**config.mk**
```make
export PLATFORM = asap7
export DESIGN_NAME = multi_shifter_flat
export DESIGN_NICKNAME = d
export VERILOG_FILES = /design/src/rtl/multi_shifter_if.sv /design/src/rtl/multi_shifter.sv /design/src/flat_wrapper.sv
export SDC_FILE = /design/constraint.sdc
export NUM_CORES = 1
export LEC_CHECK = 0
export ABC_AREA = 0
export BUFFER_PORTS_ARGS = -buffer_cell BUFx2_ASAP7_75t_R
export CAP_MARGIN = 0
export CORE_MARGIN = 1
export CORE_UTILIZATION = 40
export CORNER = BC
export CTS_BUF_LIST = BUFx8_ASAP7_75t_R BUFx16f_ASAP7_75t_R
export CTS_CLUSTER_SIZE = 12
export DETAILED_ROUTE_END_ITERATION = 10
export PLACE_DENSITY = 0.68
export SYNTH_ARGS = -nofsm -noshare
export SYNTH_HDL_FRONTEND = slang
export SYNTH_SLANG_ARGS = --single-unit
```
**constraint.sdc**
```tcl
# times in ps, capacitances in fF
create_clock -name clk -period 200 [get_ports clk]
set_clock_uncertainty 20 [all_clocks]
set_input_delay 30 -clock clk [delete_from_list [all_inputs] [get_ports clk]]
set_output_delay 30 -clock clk [all_outputs]
set_load 10 [all_outputs]
```
**src/rtl/multi_shifter_if.sv**
```systemverilog
// Request/result bundle for multi_shifter: operand, op code and distance in;
// result, busy and completion pulse out.
interface multi_shifter_if;
    logic        start;
    logic [15:0] in;
    logic [1:0]  shift;
    logic [3:0]  amt;
    logic [15:0] sout;
    logic        busy;
    logic        done;

    modport master (
        output start, in, shift, amt,
        input  sout, busy, done
    );

    modport slave (
        input  start, in, shift, amt,
        output sout, busy, done
    );
endinterface

```
**src/rtl/multi_shifter.sv**
```systemverilog
// Sequential 16-bit shifter, one bit per cycle: pass, logical left/right, arithmetic right.
// Define MULTI_SHIFTER_ROTATE_EN to make op 11 a rotate right instead of an arithmetic right shift.
module multi_shifter (
    input  logic          clk,
    input  logic          reset_n,
    multi_shifter_if.slave bus
);
    localparam int unsigned W  = 16;
    localparam int unsigned CW = 4;
    localparam int unsigned OW = 2;

    localparam logic [OW-1:0] OP_PASS = 2'b00;
    localparam logic [OW-1:0] OP_LSL  = 2'b01;
    localparam logic [OW-1:0] OP_LSR  = 2'b10;
    localparam logic [OW-1:0] OP_ASR  = 2'b11;

    typedef enum logic [1:0] {IDLE, SHIFT, DONE} state_t;

    state_t        state_q, state_d;
    logic [W-1:0]  sout_q, sout_d;
    logic [CW-1:0] cnt_q, cnt_d;
    logic [OW-1:0] op_q, op_d;
    logic          busy_q, done_q;

    // Next-state and datapath; a zero distance or pass op completes in one cycle
    always_comb begin
        state_d = state_q;
        sout_d  = sout_q;
        cnt_d   = cnt_q;
        op_d    = op_q;
        case (state_q)
            IDLE: begin
                if (bus.start) begin
                    sout_d  = bus.in;
                    op_d    = bus.shift;
                    cnt_d   = bus.amt;
                    state_d = (bus.amt == CW'(0) || bus.shift == OP_PASS) ? DONE : SHIFT;
                end
            end
            SHIFT: begin
                case (op_q)
                    OP_LSL:  sout_d = {sout_q[W-2:0], 1'b0};
                    OP_LSR:  sout_d = {1'b0, sout_q[W-1:1]};
`ifdef MULTI_SHIFTER_ROTATE_EN
                    OP_ASR:  sout_d = {sout_q[0], sout_q[W-1:1]};
`else
                    OP_ASR:  sout_d = {sout_q[W-1], sout_q[W-1:1]};
`endif
                    default: sout_d = sout_q;
                endcase
                cnt_d = cnt_q - CW'(1);
                if (cnt_q == CW'(1)) begin
                    state_d = DONE;
                end
            end
            DONE:    state_d = IDLE;
            default: state_d = IDLE;
        endcase
    end

    // State and registered outputs; busy/done follow the state being entered
    always_ff @(posedge clk or negedge reset_n) begin
        if (!reset_n) begin
            state_q <= IDLE;
            sout_q  <= '0;
            cnt_q   <= '0;
            op_q    <= '0;
            busy_q  <= 1'b0;
            done_q  <= 1'b0;
        end else begin
            state_q <= state_d;
            sout_q  <= sout_d;
            cnt_q   <= cnt_d;
            op_q    <= op_d;
            busy_q  <= (state_d != IDLE);
            done_q  <= (state_d == DONE);
        end
    end

    assign bus.sout = sout_q;
    assign bus.busy = busy_q;
    assign bus.done = done_q;
endmodule

```
**src/flat_wrapper.sv**
```systemverilog
// flat-port wrapper written by rule: the top's interface ports become plain ports
module multi_shifter_flat 
  (clk, reset_n, bus_start, bus_in, bus_shift, bus_amt, bus_sout, bus_busy, bus_done);
  multi_shifter_if bus_i ();
  input  logic clk;
  input  logic reset_n;
  input wire logic [$bits(bus_i.start)-1:0] bus_start;
  input wire logic [$bits(bus_i.in)-1:0] bus_in;
  input wire logic [$bits(bus_i.shift)-1:0] bus_shift;
  input wire logic [$bits(bus_i.amt)-1:0] bus_amt;
  output wire logic [$bits(bus_i.sout)-1:0] bus_sout;
  output wire logic [$bits(bus_i.busy)-1:0] bus_busy;
  output wire logic [$bits(bus_i.done)-1:0] bus_done;
  assign bus_i.start = bus_start;
  assign bus_i.in = bus_in;
  assign bus_i.shift = bus_shift;
  assign bus_i.amt = bus_amt;
  assign bus_sout = bus_i.sout;
  assign bus_busy = bus_i.busy;
  assign bus_done = bus_i.done;
  multi_shifter u_core (.clk(clk), .reset_n(reset_n), .bus(bus_i));
endmodule
```
-- Word level (Yosys, flattened, before mapping)
Cells that the tools add are included.
- $mul: 0
- divide/modulo/power cells: 0
- bitwise logic cells: 0
- order comparisons: 0
- muxes and demuxes: 9
- add/subtract/negate cells: 1
- reduce and logical (&&, ||, !) cells: 10
- shift operators: 0
- eq/ne operators: 10
- operators by type and width (cell ; count):
    one-hot mux 16 bit (3 select lines) ; 1
    one-hot mux 16 bit (2 select lines) ; 1
    2-to-1 mux 16 bit ; 1
    one-hot mux 4 bit (2 select lines) ; 1
    == test 2 bit (second input constant) ; 3
    2-to-1 mux 2 bit ; 3
    == test 2 x 1 -> 1 bit (second input constant) ; 2
    == test 4 x 1 -> 1 bit (second input constant) ; 1
    zero test 2 bit ; 2
    zero test 4 bit ; 1
    2-to-1 mux 4 bit ; 1
    inequality test 2 bit (second input constant) ; 2
    inequality test 4 bit (second input constant) ; 1
    one-hot mux 2 bit (2 select lines) ; 1
    AND reduction 2 bit ; 2
    AND reduction 4 bit ; 1
    nonzero test 2 bit ; 2
    subtractor 4 x 1 -> 4 bit (second input constant) ; 1
    inequality test 3 bit (second input constant) ; 1
    AND reduction 3 bit ; 1
    logical OR 1 bit ; 1
- memories kept: 0
- memory bits (writable): 0
- output and inout port bits: 18
- bits in read-only memories: 0
- bits in registers: 26
- bits in latches: 0
- logic and storage cells: 37

-- Depth between registers and ports, before layout
Gate-level depths: netlist (run 1).
- word-level depth: 6
- depth in mapped cells: 5

-- Least setup slack after synthesis (run 1)
Ideal clock, no wire load.
- path type: register to register
- start: register, netlist name u_core.bus.done
- end: register u_core.sout_q[6] (netlist: u_core.bus.sout[6])
- setup slack: 20.7 ps
- arrival time: 144.6 ps
- path buffers: 1
- data required time: 165.3 ps
- clock period less this slack: 179.3 ps
- setup time: 14.7 ps
- cell stages (with the launch flop): 6
- cell sequence: DFFASRHQNx1 INVx1 BUFx3 OA21x2 AO21x1 OA21x2
- RTL lines (what ; RTL line ; source):
    end signal: assignment ; multi_shifter.sv:72 ; sout_q <= sout_d;
    end: declaration ; multi_shifter.sv:20 ; logic [W-1:0] sout_q, sout_d;

-- Worst setup path in the final report (run 1)
- start: register u_core.done_q (netlist: u_core.bus.done)
- end: output bus_done
- RTL lines (what ; RTL line ; source):
    start: declaration ; multi_shifter.sv:23 ; logic busy_q, done_q;
    start signal: assignment ; multi_shifter.sv:76 ; done_q <= (state_d == DONE);
    end: declaration ; flat_wrapper.sv:13 ; output wire logic [$bits(bus_i.done)-1:0] bus_done;
No word-level cell between the ends.

==> metrics, run 1 <==
Worst setup SP type flop; Antenna Nets Post-Route 0; register clock-pin slew on the reported worst setup and hold paths 14 ps; vias in the first global route 1922; Yosys cell types 25; share of cells above drive strength 1 39.6%; CP arrival 145 ps; worst rel slew slack 80.7%; worst-margin pin slew 61.7 ps; clock tree buffer depth 2; ys async rst share 100%; Wirelength per Cell 1.68 um; Die Span Y 9.76 um; cell row count 28; ANT cells 0; clock sink count 25; placed cells 308; nets 291; RSZ-0062 raised after global routing false; routed wl M4 40 um; DRT M2 WL 213 um; status completed; DR iter-0 viols 48; Yosys reg bits 25; crit share post-route 97.3%; die area 95.2 um2; peak supply drop 9.53 mV; CP Max Fanout 13; Clock Latency Late Sink 35 ps; Cell Count, Final, Fillers Out 321; area grow syn2layout 28.8%; H-tree depth 1; Synth Cell Area 24.1 um2; CP required 150 ps; Routed WL 539 um; Syn Area/Cell 0.127 um2; Remaining Overflow, GRT 0; IO Count 43; Static Leak 14.9 nW; Fmax achieved 5140 MHz; Synth top area share 39.4%; setup TNS 0 ps; DR vias 2019; Hold Fails Final Rpt 0; router iterations before antenna repair 3; Num CTS Buffers 3; Max Slew Vio Count 0; MaxCap Viol Count 0; Core ar. 58.4 um2; leading post-synthesis cells by cell area DFFASRHQNx1, AO21x1, OA21x2; gpl congestion 0.520; Yosys warnings 1; # DRC 0; PD cells 59700 mW/mm2; vias per cell 6.29; Final setup viols 0; first-pass GRT wire length 865 um; Seq/Total Area, Yosys 39.4%; GRT Util Overall 7.03%; Primary FF master, synth DFFASRHQNx1; Tot Pwr 1.85 mW; initial core utilization 41.2%; Post-Syn Instances 189; leading area contributor after synthesis DFFASRHQNx1; most common cell in the synthesized netlist AO21x1; die width 9.76 um; CTS tree built; port bufs 42; min Tclk post-route 195 ps; largest net degree at the start of global routing 32; CP endpoint kind output port; top cells by count, synth AO21x1, OA21x2, DFFASRHQNx1; CTS root buf BUFx8; M3 routed WL 258 um; placed wire-length estimate 393 um; Util after Layout 53.1%; Hold Path Class primary input to flop; CP Class flop to output port
## report_power, final
part | total (mW) | internal, mW | leakage (nW) | switching, mW
registers | 0.437 | 0.349 | 2.97 | 0.0877
clock network | 0.131 | 0.0696 | 0.473 | 0.0619
logic | 1.28 | 0.567 | 11.5 | 0.717
total | 1.85 | 0.985 | 14.9 | 0.867
## cells in the final DEF (no fill, tap or decap), drive strengths merged
cell type / Yosys / layout
OR3: 2 / 2
OAI22: 1 / 1
AO21: 46 / 46
OR4: 4 / 4
NOR2: 17 / 17
AND3: 3 / 3
XNOR2: 3 / 3
OAI21: 3 / 3
TIEHI: 1 / 25
NAND2: 3 / 3
AND2: 3 / 3
INV: 24 / 25
BUF: 12 / 63
OA21: 32 / 32
AND4: 3 / 3
DFFASRHQN: 25 / 25
AOI21: 3 / 3
AO221: 2 / 2
OA211: 1 / 1
AO32: 1 / 1
## layer usage
metal  part of all wire [%]  track usage (%)  up-vias
M7                        0                0        -
M6                        0                0        0
M5                      5.2             3.08        2
M4                      7.4             1.35       30
M3                       48             13.5      122
M2                       40             16.4     1093
M1                        -                -      772
## kinds of logic after synthesis
| logic type | after synthesis | share of synthesized area, % |
|---|---|---|
| AOI/OAI and AO/OA | 89 | 36.0 |
| xor gates and xnor gates | 3 | 2.00 |
| buffers and inverters | 36 | 9.02 |
| DFF | 25 | 39.4 |
| other | 1 | 0.182 |
| and+or+nand+nor | 35 | 13.4 |
## worst max-delay path, cell delays in order (launching register included)
cell         delay, ps
DFFASRHQNx1         48
INVx1               14
BUFx4f              22
BUFx4f              22
## sequential cells by signal, indices dropped and copies added, names as in the netlist
| signal | cells |
|---|---|
| u_core.bus.sout | 16 |
| u_core.cnt_q | 4 |
| u_core.op_q | 2 |
| u_core.bus.busy | 1 |
| u_core.bus.done | 1 |
| u_core.state_q | 1 |
## final cells by class
| type | instances | area (um2) |
|---|---|---|
| clock buffer | 3 | 0.525 |
| clock inverter | 1 | 0.0437 |
| fill | 364 | 27.4 |
| inverter | 24 | 1.08 |
| multi-input combinational | 127 | 12.4 |
| sequential | 25 | 9.48 |
| tap | 56 | 1.63 |
| tie | 25 | 1.09 |
| timing repair buffer | 60 | 4.77 |
## path summary, 6_finish.rpt
| check | from | to | slack (ps) | cells after the start |
|---|---|---|---|---|
| setup / recovery | u_core.bus.done | bus_done | 5 | 3 |
| hold / removal | bus_shift[1] | u_core.op_q[1] | 3 | 3 |
| setup reg to reg | u_core.state_q[0] | u_core.bus.sout[8] | 17 | 5 |
| hold reg to reg | u_core.bus.sout[0] | u_core.bus.sout[0] | 20 | 1 |
| max in group asynchronous | reset_n | u_core.bus.sout[10] | 111 | 4 |
| min in group asynchronous | reset_n | u_core.state_q[0] | 5 | 3 |
## timing repair
item	4_1_cts	5_1_grt
hold endpoints to repair	30	0
setup endpoints to repair	1	1
pin swaps	0	0
gates resized for setup	1	2
setup buffers	1	0
hold buffers	8	0
## through the flow
stage | hold WS [ps] | instance area [um2] | setup WS [ps]
global placement | 19.8 | 29.7 | 21.1
CTS | 3.00 | 30.9 | 1.42
finish | 3.01 | 31.0 | 5.37
floorplan | -6.90 | 25.1 | 20.7
global route | 3.31 | 31.0 | 0.693
detailed placement | 19.6 | 29.7 | 20.1
No activity file was read; power rests on OpenSTA's default activity.
==> run 2: changes to the inputs <==
- SETUP_SLACK_MARGIN: default -> 15.0
==> metrics, run 2 (synthesis results as in run 1) <==
status completed; # DRC 0; die area 95.2 um2; worst-margin pin slew 62.5 ps; cell row count 28; clock sink count 25; Static Leak 15.4 nW; Num CTS Buffers 3; setup TNS 0 ps; Tot Pwr 1.87 mW; router iterations before antenna repair 3; buffers plus inverters on the worst setup path 3; area grow syn2layout 30.0%; Util after Layout 53.6%; crit share post-route 90.7%; Final setup viols 0; largest net degree at the start of global routing 32; placed wire-length estimate 393 um; CP arrival 131 ps; CP most frequent cell BUFx6f; Worst setup SP type flop; Die Span Y 9.76 um; Hold Fails Final Rpt 0; H-tree depth 1; max reg flops 16; RSZ-0062 raised after global routing false; placed cells 308; Fmax achieved 5510 MHz; CP endpoint kind output port; die width 9.76 um; Psw 0.871 mW; Clock Latency Late Sink 35 ps; ANT cells 0; setup ws final 18.7 ps; Max Slew Vio Count 0; vias in the first global route 1934; Logic pwr share 69.7%; share of cells above drive strength 1 40.1%; power share of the sequential group 23.3%; Antenna Nets Post-Route 0; Critical Path, Cell by Cell INVx1 -> BUFx6f -> BUFx6f; clock tree buffer depth 2; peak supply drop 9.53 mV; R2R Setup Slk 19 ps; CP required 150 ps; GRT Util Overall 7.07%; commonest non-fill, non-tap cell in the layout BUFx2; IO Count 43; slowest stage delay, CP 43 ps; dpl ws 20.1 ps; Clock Power Share 7.0%; nets 293; DR iter-0 viols 53; Hold Path Class primary input to flop; Sw Share 46.6%; worst rel slew slack 80.5%; CP Class flop to output port; PD cells 59800 mW/mm2; vias per cell 6.20; Core ar. 58.4 um2; Remaining Overflow, GRT 0; DR vias 2004; Slowest cell on crit path DFFASRHQNx1; Wirelength per Cell 1.68 um; CP top delay family buffers and inverters; first-pass GRT wire length 870 um; CTS root buf BUFx8; port bufs 42; min Tclk post-route 181 ps; initial core utilization 41.2%; CTS tree built; gpl congestion 0.520; CP Max Fanout 13; Routed WL 543 um; internal power 0.999 mW; register clock-pin slew on the reported worst setup and hold paths 14 ps; MaxCap Viol Count 0; Cell Count, Final, Fillers Out 323; most frequent cells in the layout BUFx2, AO21x1, OA21x2, DFFASRHQNx1, TIEHIx1
==> run 2: cell types whose count changed in the layout (fill, tap and decap cells not counted) <==
cell and delta:
BUFx6f +2, AND2x2 -1, BUFx4f -2, BUFx3 +2, AND2x4 +1
==> run 2: per-layer routing <==
metal  global-route usage [%]  wire, um  vias to the layer above
M1                          -         -                      776
M2                       16.4       210                     1069
M3                       13.7       259                      127
M4                       1.35        45                       30
M5                       3.08        28                        2
M6                          0         0                        0
M7                          0         0                        -
==> run 2: final cells by class <==
| cell class | instances | area (um2) |
|---|---|---|
| Inverter | 24 | 1.08 |
| Multi-Input combinational cell | 127 | 12.4 |
| Tap cell | 56 | 1.63 |
| Clock buffer | 3 | 0.525 |
| Timing Repair Buffer | 62 | 5.00 |
| Tie cell | 25 | 1.09 |
| Sequential cell | 25 | 9.48 |
| Fill cell | 358 | 27.1 |
| Clock inverter | 1 | 0.0437 |
==> run 2: power groups by stage <==
stage	sequential (mW)	combinational [mW]	clock [mW]
finish	0.435	1.30	0.132
floorplan	0.436	1.11	0
detailed placement	0.443	1.27	0
global route	0.442	1.35	0.137
global placement	0.443	1.27	0
CTS	0.436	1.30	0.132
==> run 2: worst paths after layout <==
kind,cells past startpoint,startpoint,end
max in group asynchronous,4,reset_n,u_core.bus.sout[10]
min in group asynchronous,3,reset_n,u_core.state_q[0]
min,3,bus_shift[1],u_core.op_q[1]
min reg2reg,1,u_core.bus.sout[0],u_core.bus.sout[0]
max,3,u_core.bus.done,bus_done
max reg2reg,4,u_core.state_q[0],u_core.bus.sout[12]
==> run 2: timing repair <==
action                                  CTS  global route
setup buffers                             2             1
endpoints found under the setup margin    1             9
hold buffers                              8             0
gates cloned                              0             0
endpoints found under the hold margin    30             0
gates resized for setup                   4             2
pin swaps                                 0             1
==> run 2: stage by stage <==
step	cell area, um2	hold slack [ps]
finish	31.3	2.62
global route	31.3	3.31
CTS	31.1	3.00
detailed placement	29.7	19.6
global placement	29.7	19.8
floorplan	25.1	-6.90
==> run 2: worst register-to-register path, stage delays in order, from the launching register on <==
cell and delay [ps]:
DFFASRHQNx1 53, INVx3 7, OA21x2 31, NAND2x2 30, OA21x2 27
==> run 3: changes to the inputs <==
- CELL_PAD_IN_SITES_DETAIL_PLACEMENT: default -> 1
- CELL_PAD_IN_SITES_GLOBAL_PLACEMENT: default -> 1
- PLACE_DENSITY: 0.68 -> 0.83
- clock period: 200 -> 184 ps (I/O delays scaled with it)
==> metrics, run 3 (synthesis results as in run 1) <==
Remaining Overflow, GRT 0; hold depth 4; CTS root buf BUFx8; Cell Area, Placed 29.9 um2; worst rel slew slack 72.0%; Core ar. 58.4 um2; worst-margin pin slew 89.7 ps; RSZ-0062 raised after global routing true; area grow syn2layout 41.7%; Cell Count, Final, Fillers Out 341; commonest non-fill, non-tap cell in the layout AO21x1; Die Span Y 9.76 um; Hold Crit Start bus_start; M3 routed WL 357 um; Hold Fails Final Rpt 0; Setup crit start u_core.state_q[0]; GRT Util Overall 8.21%; DR iter-0 viols 29; Max Slew Vio Count 0; reg2reg path depth 5; PD cells 66700 mW/mm2; CP required 186 ps; Antenna Nets Post-Route 0; ANT cells 0; router iterations before antenna repair 4; Wirelength per Cell 1.99 um; final instance area 34.1 um2; peak supply drop 10.2 mV; first-pass GRT wire length 989 um; initial core utilization 41.2%; min Tclk post-route 174 ps; max reg flops 16; DR top layer M5; Routed WL 680 um; nets 311; share of cells above drive strength 1 47.4%; routed wl M4 56 um; register area 9.48 um2; status completed; placed wire-length estimate 435 um; largest net degree at the start of global routing 32; Fmax achieved 5740 MHz; placed cells 311; die width 9.76 um; MaxCap Viol Count 0; DR vias 2162; CP endpoint kind flop; setup TNS 0 ps; CTS tree built; # fillers 457; cell row count 28; FF-to-FF Start u_core.state_q[0]; H-tree depth 1; CP arrival 177 ps; clock sink count 25; Final setup viols 0; Hold Path Class primary input to flop; most frequent cells in the layout AO21x1, BUFx2, OA21x2, DFFASRHQNx1, TIEHIx1; Static Leak 18.3 nW; multi-input combinational cell area 12.7 um2; IO Count 43; crit share post-route 94.7%; CP Class flop to flop; register clock-pin slew on the reported worst setup and hold paths 14 ps; vias per cell 6.34; vias in the first global route 2098; DRT M2 WL 238 um; Clock Latency Late Sink 35 ps; CP Max Fanout 8; Worst setup SP type flop; WHS 1.07 ps; # DRC 0; gpl congestion 0.542; Tot Pwr 2.28 mW; Num CTS Buffers 3; die area 95.2 um2; port bufs 42; clock tree buffer depth 2
## run 3: cell count changes in the layout (fill, tap and decap cells not counted), sizes merged
cell | previous run | this run
BUF | 65 | 81
NAND2 | 3 | 4
AND2 | 3 | 4
## run 3: worst paths after layout
check	to	slack, ps
setup / recovery	u_core.bus.sout[7]	10
setup reg to reg	u_core.bus.sout[7]	10
min in group asynchronous	u_core.bus.sout[15]	3
hold / removal	u_core.cnt_q[1]	1
hold reg to reg	u_core.bus.sout[0]	21
max in group asynchronous	u_core.cnt_q[2]	118
## run 3: layout make-up
type / count / area share [%]
Multi-Input combinational cell: 129 / 37.2
Sequential cell: 25 / 27.8
Timing Repair Buffer: 78 / 21.8
Tap cell: 56 / 4.79
Inverter: 24 / 3.55
Tie cell: 25 / 3.21
Clock buffer: 3 / 1.54
Clock inverter: 1 / 0.128
## run 3: routing by layer
| metal | vias up | GRT usage, % |
|---|---|---|
| M1 | 814 | - |
| M5 | 0 | 3.12 |
| M3 | 134 | 17.7 |
| M2 | 1185 | 16.9 |
| M4 | 29 | 1.90 |
| M7 | - | 0 |
| M6 | 0 | 0 |
## run 3: critical path: stages (launching register included)
cell	delay [ps]
DFFASRHQNx1	56
INVx3	8
OA21x2	23
BUFx6f	16
NAND2x2	14
OA21x2	21
## run 3: timing repair
action,4_1_cts,5_1_grt
resized for setup,32,21
endpoints found under the hold margin,30,0
gates cloned,3,1
hold buffers,8,0
pin swaps,1,10
setup buffers,8,6
endpoints found under the setup margin,36,35
## run 3: through the flow
step | utilization (%) | setup WS (ps)
after global placement | 51.2 | 12.0
after global routing | 58.4 | 5.73
final | 58.4 | 9.66
after floorplan | - | 7.92
after detailed placement | 51.2 | 9.08
after CTS | 56.4 | 10.0
## run 3: report_power, final
group	internal (mW)	leakage, nW	switching (mW)
clock network	0.0757	0.473	0.0686
logic	0.789	14.8	0.866
registers	0.379	2.97	0.0983
